**config.mk**
```make
export PLATFORM = asap7
export DESIGN_NAME = memory_sequencer
export DESIGN_NICKNAME = d
export VERILOG_FILES = /design/src/rtl/memory_sequencer.sv
export SDC_FILE = /design/constraint.sdc
export NUM_CORES = 1
export LEC_CHECK = 0
export ABC_AREA = 1
export BUFFER_PORTS_ARGS = -buffer_cell BUFx2_ASAP7_75t_R
export CORE_ASPECT_RATIO = 1.2
export CORE_UTILIZATION = 45
export CORNER = BC
export CTS_CLUSTER_DIAMETER = 25
export DETAILED_ROUTE_END_ITERATION = 7
export PLACE_DENSITY = 0.66
export SLEW_MARGIN = 20
export SYNTH_ARGS = -nofsm -noshare
export SYNTH_HDL_FRONTEND = slang
export SYNTH_SLANG_ARGS = --single-unit
```
**constraint.sdc**
```tcl
# times in ps, capacitances in fF
create_clock -name clock -period 1040 [get_ports clock]
set_clock_uncertainty 20 [all_clocks]
set_input_delay 312 -clock clock [delete_from_list [all_inputs] [get_ports clock]]
set_output_delay 312 -clock clock [all_outputs]
set_load 2 [all_outputs]
```
**src/rtl/memory_sequencer.sv**
```systemverilog
// memory_sequencer: start/done-controlled clear, fill and read sequencing for BlockMemoryStorage.
// One timer serves the clear length and all wait timeouts; it restarts on every state change.
module memory_sequencer #(
   parameter int ADDRESSBITS  = 16,
   parameter int COUNTBITS    = 16,
   parameter int CLEAR_CYCLES = 1,
   parameter int TIMEOUT      = 1024
) (
   input  logic                   clock,
   input  logic                   resetN,
   input  logic                   start,
   input  logic                   abort,
   input  logic [COUNTBITS-1:0]   numWrites,
   input  logic                   addrValid,
   input  logic [ADDRESSBITS-1:0] addrData,
   output logic                   addrAccept,
   output logic                   clearMemory,
   output logic                   newAddress,
   output logic [ADDRESSBITS-1:0] address,
   output logic                   readMemory,
   input  logic                   storageReady,
   input  logic                   readReady,
   output logic                   busy,
   output logic                   done,
   output logic                   error
);
   localparam int TW = $clog2(TIMEOUT + CLEAR_CYCLES) + 1;
   typedef enum logic [2:0] {IDLE, CLEAR, CLRWAIT, FILL, READ, RDWAIT, DONE, ERROR} state_t;
   state_t state_q, state_d;
   logic [COUNTBITS-1:0] num_q, num_d, count_q, count_d, count_inc;
   logic [TW-1:0] tmr_q, tmr_d;
   logic [ADDRESSBITS-1:0] addr_q, addr_d;
   logic new_q, new_d, accept, tmo;
   assign count_inc = count_q + COUNTBITS'(count_q != '1);
   assign tmo = tmr_q == TW'(TIMEOUT - 1);
   assign accept = state_q == FILL && addrValid && storageReady;
   always_comb begin
      state_d = state_q;
      num_d = num_q;
      count_d = count_q;
      case (state_q)
         IDLE, ERROR: if (start) begin
            state_d = CLEAR;
            num_d = numWrites;
            count_d = '0;
         end
         CLEAR: state_d = tmr_q == TW'(CLEAR_CYCLES - 1) ? CLRWAIT : CLEAR;
         CLRWAIT: state_d = storageReady ? (num_q == '0 ? READ : FILL) : (tmo ? ERROR : CLRWAIT);
         FILL: if (accept) begin
            count_d = count_inc;
            state_d = count_inc == num_q ? READ : FILL;
         end else if (!storageReady && tmo) state_d = ERROR;
         READ: state_d = RDWAIT;
         RDWAIT: state_d = readReady ? DONE : (tmo ? ERROR : RDWAIT);
         DONE: state_d = IDLE;
         default: state_d = IDLE;
      endcase
      if (abort) begin
         state_d = IDLE;
         num_d = num_q;
         count_d = count_q;
      end
      // FILL only times out while storage is stalling, so readiness restarts the wait
      tmr_d = (state_d != state_q || (state_q == FILL && storageReady)) ? '0 : tmr_q + TW'(tmr_q != '1);
      new_d = accept && !abort;
      addr_d = new_d ? addrData : addr_q;
   end
   always_ff @(posedge clock or negedge resetN) begin
      if (!resetN) begin
         state_q <= IDLE;
         num_q <= '0;
         count_q <= '0;
         tmr_q <= '0;
         addr_q <= '0;
         new_q <= 1'b0;
      end else begin
         state_q <= state_d;
         num_q <= num_d;
         count_q <= count_d;
         tmr_q <= tmr_d;
         addr_q <= addr_d;
         new_q <= new_d;
      end
   end
   assign addrAccept = accept;
   assign clearMemory = state_q == CLEAR;
   assign readMemory = state_q == READ;
   assign done = state_q == DONE;
   assign error = state_q == ERROR;
   assign busy = !(state_q inside {IDLE, DONE, ERROR});
   assign newAddress = new_q;
   assign address = addr_q;
endmodule
```
==> results of run 1 <==
[cell families after synthesis]
logic type                Yosys count
buffers and inverters             100
other                               1
AOI/OAI and AO/OA                  96
and+or+nand+nor                   196
DFF                                64
xor gates and xnor gates           21
[worst register-to-register path, stage by stage, from the launching register on]
cell         delay [ps]
DFFASRHQNx1          61
NOR2x2               25
NAND2x2              20
NOR2x2               20
AOI21x1              31
NAND3x1              21
XNOR2x1              26
XNOR2x1              23
NAND2x1              12
NOR2x1               10
NAND3x1              19
OAI21x1              19
AOI21x1              16
NOR2x1               11
OAI21x1              88
NOR3x2               36
[cell usage after synthesis (all sizes together)]
library cell and instances:
AOI22 1, INV 82, AND3 33, OA211 1, OA21 3, OR4 1
XNOR2 5, AND5 1, OAI22 1, AO22 1, NAND2 43, AO21 38
BUF 18, DFFASRHQN 64, AND2 15, NAND3 11, NOR3 15, XOR2 16
AOI211 4, OAI21 20, TIEHI 1, NOR2 69, AOI21 12, AO32 14
AO221 1, AND4 8
[placed cells by master, fill, tap and decap left out, drive strengths merged]
cell type,netlist,layout
TIEHI,1,64
AO32,14,14
AO21,38,38
INV,82,86
NOR3,15,15
AOI211,4,4
NAND2,43,43
AO22,1,1
AO221,1,1
AND5,1,1
NOR2,69,69
OA211,1,1
DFFASRHQN,64,64
AND3,33,33
OAI22,1,1
OAI21,20,20
NAND3,11,11
XNOR2,5,5
XOR2,16,16
AND4,8,8
AOI22,1,1
OR4,1,1
OA21,3,3
AOI21,12,12
AND2,15,15
BUF,18,73
[routing by layer]
layer / track usage / routed length [um] / part of all wire / vias to the layer above
M1: - / - / - / 1710
M7: 0 / 0 / 0 / -
M6: 0 / 0 / 0 / 0
M3: 0.163 / 607 / 0.51 / 196
M5: 0.0206 / 27 / 0.023 / 0
M2: 0.168 / 462 / 0.39 / 2412
M4: 0.0245 / 97 / 0.081 / 43
[per-stage QoR]
stage          cell area [sq um]   util  instances  hold WS [ps]
2_1_floorplan               67.5      -        541          27.4
3_3_place_gp                73.0  0.516        681          27.6
3_5_place_dp                73.0  0.516        681          27.6
4_1_cts                     74.7  0.528        696          28.2
5_1_grt                     74.7  0.528        696          29.7
6_report                    74.7  0.528        696          27.8
[registers in the layout, indices dropped and copies added, names as in the netlist]
name,count
address,16
count_q,16
num_q,16
state_q,3
newAddress,1
tmr_q,12
[power breakdown]
part           switching [uW]  internal (uW)  total, uW
sequential               26.5           99.8        126
combinational             100           69.9        170
clock                    35.9           33.7       69.6
[area by class of cell]
cell class,count,area (sq um)
tie,64,2.80
clock buffer,11,1.33
fill,769,66.7
sequential,64,24.3
timing repair buffer,62,4.53
clock inverter,4,0.335
inverter,82,3.67
multi-input combinational,313,34.9
tap,96,2.80
[worst max-delay path by stage]
stage / start / end
global route: storageReady / addrAccept
floorplan: addrValid / addrAccept
detailed placement: storageReady / addrAccept
finish: storageReady / addrAccept
CTS: storageReady / addrAccept
global placement: storageReady / addrAccept
==> summary.md, run 1 <==
| Metric | Value |
|---|---|
| Outcome | completed |
| Yosys warnings | 1 |
| Unrepaired setup endpoints after global routing | false |
| Max stage delay on crit path | 31 ps |
| Hold Vio Cnt, Final | 0 |
| Via count | 4361 |
| Number of global-route vias before repair | 4283 |
| Post-synthesis compound-gate area fraction | 0.160 |
| Final net count | 635 |
| Slew headroom | 0.146 |
| Drt total wl | 1.20 mm |
| Simple-gate share of the synthesized area | 0.327 |
| Xor/xnor share of the synthesized area | 0.0525 |
| Clk slew on worst S/H paths | 17 ps |
| Total power | 366 uW |
| # H-tree levels | 3 |
| Max Cap Violations | 0 |
| CTS Buf Count | 9 |
| Sum of buffers and inverters on the critical path | 3 |
| Largest net degree at the start of global routing | 65 |
| Layout area overhead | 15.3% |
| CTS resizes | 0 |
| FF-to-FF path depth | 15 |
| Unique masters post-synth | 36 |
| CP Cell Sequence | BUFx2, AND3x1, BUFx3, BUFx2 |
| Most used cell, CP | BUFx2 |
| Reg-to-reg startpoint | count_q[6]$_DFFE_PN0P_ |
| DP HPWL | 901 um |
| DRC errors left | 0 |
| Iteration count of the initial detailed-routing pass | 2 |
| Drt initial violations | 96 |
| Largest family of logic cells by synthesized area | simple AND/OR/NAND/NOR gates |
| Core Region | 141 sq um |
| Fin crit share | 0.713 |
| Mapped Cells | 478 |
| Clock Tree Buf Depth | 2 |
| Final ANT Viol Nets | 0 |
| Layout cell share with drive strength beyond 1 | 0.230 |
| Final max-slew violation count | 0 |
| Die Ht | 15.1 um |
| Cell count along the critical path | 4 |
| Kind of end point of the critical path | output port |
| Worst reg2reg setup slack | 575 ps |
| Post-synthesis adder-cell area fraction | 0 |
| Hold Path End | address[9]$_DFFE_PN0P_ |
| Hold path depth | 2 |
| DP Worst Slack | 299 ps |
| All-Layer GR Usage | 0.0775 |
| Port buffer count | 61 |
| Pleak | 0.0362 uW |
| Power Density | 4900 nW/um^2 |
| CP max stage cell | BUFx3 |
| CTS Hold Bufs | 0 |
| # clock sinks | 64 |
| Clock latency on the worst-skew pair | 47 ps |
| Die W | 13.0 um |
| Fmax | 1350 MHz |
| Syn Area/Cell | 0.135 sq um |
| Worst Hold Launch | address[9]$_DFFE_PN0P_ |
| Setup Fix Bufs, Post-CTS | 0 |
| Clock Root Buffer | BUFx4 |
| # setup viols final | 0 |
| Worst-margin pin slew | 273 ps |
| Worst setup path category | in -> out |
| Min cycle time layout | 741 ps |
| Setup WS post-layout | 299 ps |
| Final GP Congestion | 0.557 |
| CP Launch Type | input port |
| Reg2reg end | tmr_q[6]$_DFF_PN0_ |
| First-pass GRT wire length | 1.99 mm |
| Die area | 196 sq um |
| Ports | 62 |
| Mapped Area | 64.8 sq um |
| Yosys top cell by area | DFFASRHQNx1 |
| Top post-synthesis cells by area | DFFASRHQNx1 37%, NOR2x1 8.8%, INVx1 5.4%, AO21x1 5.1%, NAND2x1 4.9% |
| Post-synth top area share | 0.375 |
| Setup tns final | 0 ps |
| Vias/cell | 6.27 |
| Ant. Diodes | 0 |
| Row cnt | 48 |
| Crit path required time | 708 ps |
| Top Family by Delay on Critical Path | buffers and inverters |
| Crit-path max FO | 31 |
| Initial core utilization | 0.458 |
| Hold WC Path Type | reg -> reg |
| Sequential share of the synthesized area | 0.375 |
| Total gr overflow | 0 |
| CTS tree | done |
| Worst EP arrival | 409 ps |
| Yosys reg bits | 64 |
| Worst VDD drop | 1.69 mV |
| Wire per inst | 1.72 um |
Note: power is estimated with default switching activity, not from simulation.
==> run 2: changes to the inputs <==
Settings changed: ABC_AREA 1 to 0.
Clock period 1040 ps to 770 ps, I/O delays scaled along.
==> summary.md, run 2 <==
| Metric | Value |
|---|---|
| # clock sinks | 64 |
| DP HPWL | 947 um |
| Die W | 12.7 um |
| Final max-slew violation count | 0 |
| Drt initial violations | 92 |
| Crit-path max FO | 5 |
| Vias/cell | 6.77 |
| Clock power share | 0.178 |
| DRC errors left | 0 |
| Ant. Diodes | 0 |
| Fin area | 71.4 sq um |
| # setup viols final | 0 |
| Total gr overflow | 0 |
| Hold Vio Cnt, Final | 0 |
| Clock Tree Buf Depth | 2 |
| M2 WL | 441 um |
| Net Sw Power | 205 uW |
| Sequential share of the synthesized area | 0.390 |
| Routed length on M4 | 92 um |
| Syn Area/Cell | 0.134 sq um |
| Yosys warnings | 1 |
| Worst setup path category | in -> out |
| Number of global-route vias before repair | 4437 |
| Outcome | completed |
| Min cycle time layout | 578 ps |
| Top FF cell, synth | DFFASRHQNx1 |
| Wire per inst | 1.90 um |
| Pleak | 0.0354 uW |
| Die area | 190 sq um |
| Switch share | 0.390 |
| M3 Wirelength | 672 um |
| Top post-synthesis cells by area | DFFASRHQNx1 39%, AO21x1 8.0%, NOR2x1 5.5%, OR3x1 4.5%, AND2x2 4.1% |
| Layout cell share with drive strength beyond 1 | 0.293 |
| Synth top cells by count | 64 x DFFASRHQNx1, 57 x AO21x1, 48 x INVx1 |
| Final GP Congestion | 0.599 |
| CTS Buf Count | 9 |
| Crit path capture | addrAccept |
| Worst VDD drop | 2.82 mV |
| Clock latency on the worst-skew pair | 48 ps |
| Comb power frac | 0.449 |
| All-Layer GR Usage | 0.0841 |
| Worst reg2reg setup slack | 353 ps |
| FF-to-FF path depth | 8 |
| Setup tns final | 0 ps |
| Largest net degree at the start of global routing | 65 |
| Unrepaired setup endpoints after global routing | false |
| Yosys top cell by area | DFFASRHQNx1 |
| Clk slew on worst S/H paths | 17 ps |
| Slew headroom | 0.322 |
| Asr flop ratio synth | 1.00 |
| Leading cell types in the layout, fill and taps excluded | 64 x DFFASRHQNx1, 64 x TIEHIx1, 61 x BUFx2 |
| Die Ht | 14.9 um |
| Crit path required time | 519 ps |
| Max Cap Violations | 0 |
| Mapped Area | 62.2 sq um |
| Port buffer count | 61 |
| Most common cell in the netlist | DFFASRHQNx1 |
| Via count | 4538 |
| Row cnt | 47 |
| Drt total wl | 1.27 mm |
| Iteration count of the initial detailed-routing pass | 3 |
| Layout area overhead | 14.6% |
| Fmax | 1730 MHz |
| Power Density | 7350 nW/um^2 |
| CP Launch Type | input port |
| Reg2reg end | count_q[12]$_DFFE_PN0P_ |
| Mapped Cells | 465 |
| # H-tree levels | 3 |
| Ports | 62 |
| CTS resizes | 0 |
| CTS tree | done |
| Setup Fix Bufs, Post-CTS | 0 |
| Initial core utilization | 0.459 |
| Worst-margin pin slew | 217 ps |
| Hold WC Path Type | reg -> reg |
| CP Launch Point | storageReady |
| Worst EP arrival | 327 ps |
| First-pass GRT wire length | 2.09 mm |
| Unique masters post-synth | 42 |
| Reg-to-reg startpoint | state_q[2]$_DFF_PN0_ |
| CTS Hold Bufs | 0 |
| Clock Root Buffer | BUFx4 |
| Final ANT Viol Nets | 0 |
| Kind of end point of the critical path | output port |
| Seq pwr share | 0.374 |
| Fin crit share | 0.751 |
| Post-synth top area share | 0.390 |
| Cell Int Power | 320 uW |
| Placed cell areas | 69.7 sq um |
| Final net count | 611 |
| Core Region | 136 sq um |
| Yosys reg bits | 64 |
## run 2: layout make-up
| cell class | count | area (sq um) |
|---|---|---|
| Timing Repair Buffer | 62 | 4.53 |
| Tap cell | 94 | 2.74 |
| Fill cell | 747 | 64.3 |
| Clock buffer | 11 | 1.33 |
| Tie cell | 64 | 2.80 |
| Sequential cell | 64 | 24.3 |
| Inverter | 48 | 2.10 |
| Multi-Input combinational cell | 323 | 33.3 |
| Clock inverter | 4 | 0.335 |
## run 2: critical path: stages
cell	delay [ps]
BUFx2	13
INVx1	11
OR5x1	42
INVx1	12
BUFx2	17
## run 2: metal layers
layer | global-route usage | vias to the layer above | part of all wire
M2 | 0.168 | 2466 | 0.35
M4 | 0.0245 | 63 | 0.072
M3 | 0.182 | 262 | 0.53
M5 | 0.0343 | 0 | 0.050
M7 | 0 | - | 0
M1 | - | 1747 | -
M6 | 0 | 0 | 0
## run 2: logic make-up after synthesis
logic type,synth area share
AND/OR/NAND/NOR,0.287
AO/OA/AOI/OAI,0.188
buffers and inverters,0.0752
flip-flops,0.390
XOR/XNOR,0.0597
other,0.000703
## run 2: power by group through the flow
stage	clock network (uW)	registers, uW	logic, uW
2_1_floorplan	0	179	216
3_3_place_gp	0	198	232
3_5_place_dp	0	199	234
4_1_cts	94.7	196	235
5_1_grt	98.4	199	245
6_report	93.3	196	235
## run 2: through the flow
| step | util | instances | setup slack (ps) | hold WS (ps) | power (uW) |
|---|---|---|---|---|---|
| after CTS | 0.526 | 670 | 192 | 28.1 | 526 |
| after global routing | 0.526 | 670 | 188 | 29.6 | 543 |
| after detailed placement | 0.514 | 655 | 192 | 27.4 | 433 |
| final | 0.526 | 670 | 192 | 28.2 | 525 |
| after floorplan | - | 528 | 227 | 31.4 | 394 |
| after global placement | 0.514 | 655 | 193 | 27.8 | 431 |
## run 2: worst min path at each step
stage                                       from                      to  slack (ps)  cells past startpoint
after global placement    address[9]$_DFFE_PN0P_  address[9]$_DFFE_PN0P_          28                      2
final                     address[5]$_DFFE_PN0P_  address[5]$_DFFE_PN0P_          28                      2
after floorplan               tmr_q[8]$_DFF_PN0_      tmr_q[8]$_DFF_PN0_          31                      2
after global routing      address[0]$_DFFE_PN0P_  address[0]$_DFFE_PN0P_          30                      2
after detailed placement  address[5]$_DFFE_PN0P_  address[5]$_DFFE_PN0P_          27                      2
after CTS                 address[5]$_DFFE_PN0P_  address[5]$_DFFE_PN0P_          28                      2
==> run 3: changes to the inputs <==
Settings changed: ABC_AREA 0 to 1.
Clock period 770 ps to 570 ps, I/O delays scaled along.
==> summary.md, run 3 (same netlist as run 1, synthesis figures left out) <==
| Metric | Value |
|---|---|
| Slew headroom | 0.351 |
| Fin crit share | 0.818 |
| Max Cap Violations | 0 |
| Layout cell share with drive strength beyond 1 | 0.234 |
| Min cycle time layout | 466 ps |
| Final GP Congestion | 0.544 |
| Ant. Diodes | 0 |
| CP max stage cell | OAI21x1 |
| Core Region | 141 sq um |
| Max stage delay on crit path | 88 ps |
| Clock Root Buffer | BUFx4 |
| Seq. cell area | 24.3 sq um |
| All-Layer GR Usage | 0.0781 |
| Final net count | 637 |
| CP Cell Sequence | NOR2x2, NAND2x2, NOR2x2, AOI21x1, NAND3x1, XNOR2x1, XNOR2x1, NAND2x1, NOR2x1, NAND3x1, OAI21x1, AOI21x1, NOR2x1, OAI21x1, NOR3x2 |
| Layout area overhead | 15.9% |
| Via count | 4323 |
| Leading cell types in the layout, fill and taps excluded | 80 x INVx1, 65 x NOR2x1, 64 x DFFASRHQNx1, 64 x TIEHIx1, 61 x BUFx2 |
| Setup Fix Bufs, Post-CTS | 0 |
| Port buffer count | 61 |
| # setup viols final | 0 |
| Initial core utilization | 0.458 |
| DRC errors left | 0 |
| Multi-input logic area | 34.9 sq um |
| Crit-path max FO | 12 |
| Kind of end point of the critical path | flop |
| Number of global-route vias before repair | 4217 |
| Clock latency on the worst-skew pair | 48 ps |
| Final Core Density | 0.531 |
| Clk slew on worst S/H paths | 18 ps |
| DP HPWL | 914 um |
| Most common cell after layout, fill and taps aside | INVx1 |
| Drt total wl | 1.19 mm |
| Drt initial violations | 75 |
| # H-tree levels | 3 |
| Wire per inst | 1.71 um |
| CTS Hold Bufs | 0 |
| Fin area | 75.0 sq um |
| Clock Tree Buf Depth | 2 |
| CTS resizes | 0 |
| Outcome | completed |
| Worst VDD drop | 3.05 mV |
| Die area | 196 sq um |
| Hold Vio Cnt, Final | 0 |
| Die Ht | 15.1 um |
| Die W | 13.0 um |
| Fmax | 2150 MHz |
| Power Density | 9040 nW/um^2 |
| Ports | 62 |
| Fillers | 772 |
| CTS Buf Count | 9 |
| First-pass GRT wire length | 1.98 mm |
| Placed cell areas | 73.2 sq um |
| Unrepaired setup endpoints after global routing | false |
| CTS tree | done |
| Worst setup path category | reg -> reg |
| Pleak | 0.0365 uW |
| # clock sinks | 64 |
| Final ANT Viol Nets | 0 |
| Setup tns final | 0 ps |
| Worst-margin pin slew | 208 ps |
| CP Launch Type | flop |
| Row cnt | 48 |
| Final max-slew violation count | 0 |
| Largest net degree at the start of global routing | 65 |
| Worst EP arrival | 484 ps |
| Total gr overflow | 0 |
| Vias/cell | 6.18 |
| Worst reg2reg setup slack | 104 ps |
| Iteration count of the initial detailed-routing pass | 2 |
| Hold WC Path Type | reg -> reg |
| Crit path required time | 588 ps |
run 3: per-stage QoR:
step	total power [uW]	instances	hold slack (ps)	setup WS, ps
after floorplan	511	541	27.4	134
after global placement	544	683	27.5	93.8
after detailed placement	546	683	27.9	89.9
after CTS	683	699	28.1	106
after global routing	703	699	29.4	88.6
final	678	699	27.8	104
run 3: final timing paths:
path                                              from                      to  cells past startpoint
worst max-delay path            count_q[6]$_DFFE_PN0P_      tmr_q[6]$_DFF_PN0_                     15
worst min-delay path            address[0]$_DFFE_PN0P_  address[0]$_DFFE_PN0P_                      2
worst max register to register  count_q[6]$_DFFE_PN0P_      tmr_q[6]$_DFF_PN0_                     15
worst min register to register  address[0]$_DFFE_PN0P_  address[0]$_DFFE_PN0P_                      2
max in group asynchronous                       resetN      tmr_q[8]$_DFF_PN0_                      1
min in group asynchronous                       resetN  count_q[0]$_DFFE_PN0P_                      1
run 3: report_power, final:
part,switching [uW],leakage (uW),internal [uW],total [uW]
clock,69.9,0.00148,67.2,137
sequential,48.1,0.00668,182,230
combinational,183,0.0284,128,311
run 3: final cells by class:
class | instances | area share
Inverter | 82 | 0.0490
Sequential cell | 64 | 0.323
Tie cell | 64 | 0.0373
Clock inverter | 5 | 0.00603
Timing Repair Buffer | 64 | 0.0628
Multi-Input combinational cell | 313 | 0.466
Clock buffer | 11 | 0.0185
Tap cell | 96 | 0.0373
run 3: worst max-delay path: cells and delay by family (launching register included):
kind	cells	cell delay, ps
flip-flops	1	62
AND/OR/NAND/NOR	9	162
AO/OA/AOI/OAI	4	150
XOR/XNOR	2	50
run 3: routing by layer:
layer / wire, um / track usage / part of all wire / up-vias
M1: - / - / - / 1714
M2: 450 / 0.171 / 0.38 / 2347
M3: 599 / 0.162 / 0.50 / 221
M4: 109 / 0.0239 / 0.091 / 41
M5: 34 / 0.0237 / 0.028 / 0
M6: 0 / 0 / 0 / 0
M7: 0 / 0 / 0 / -
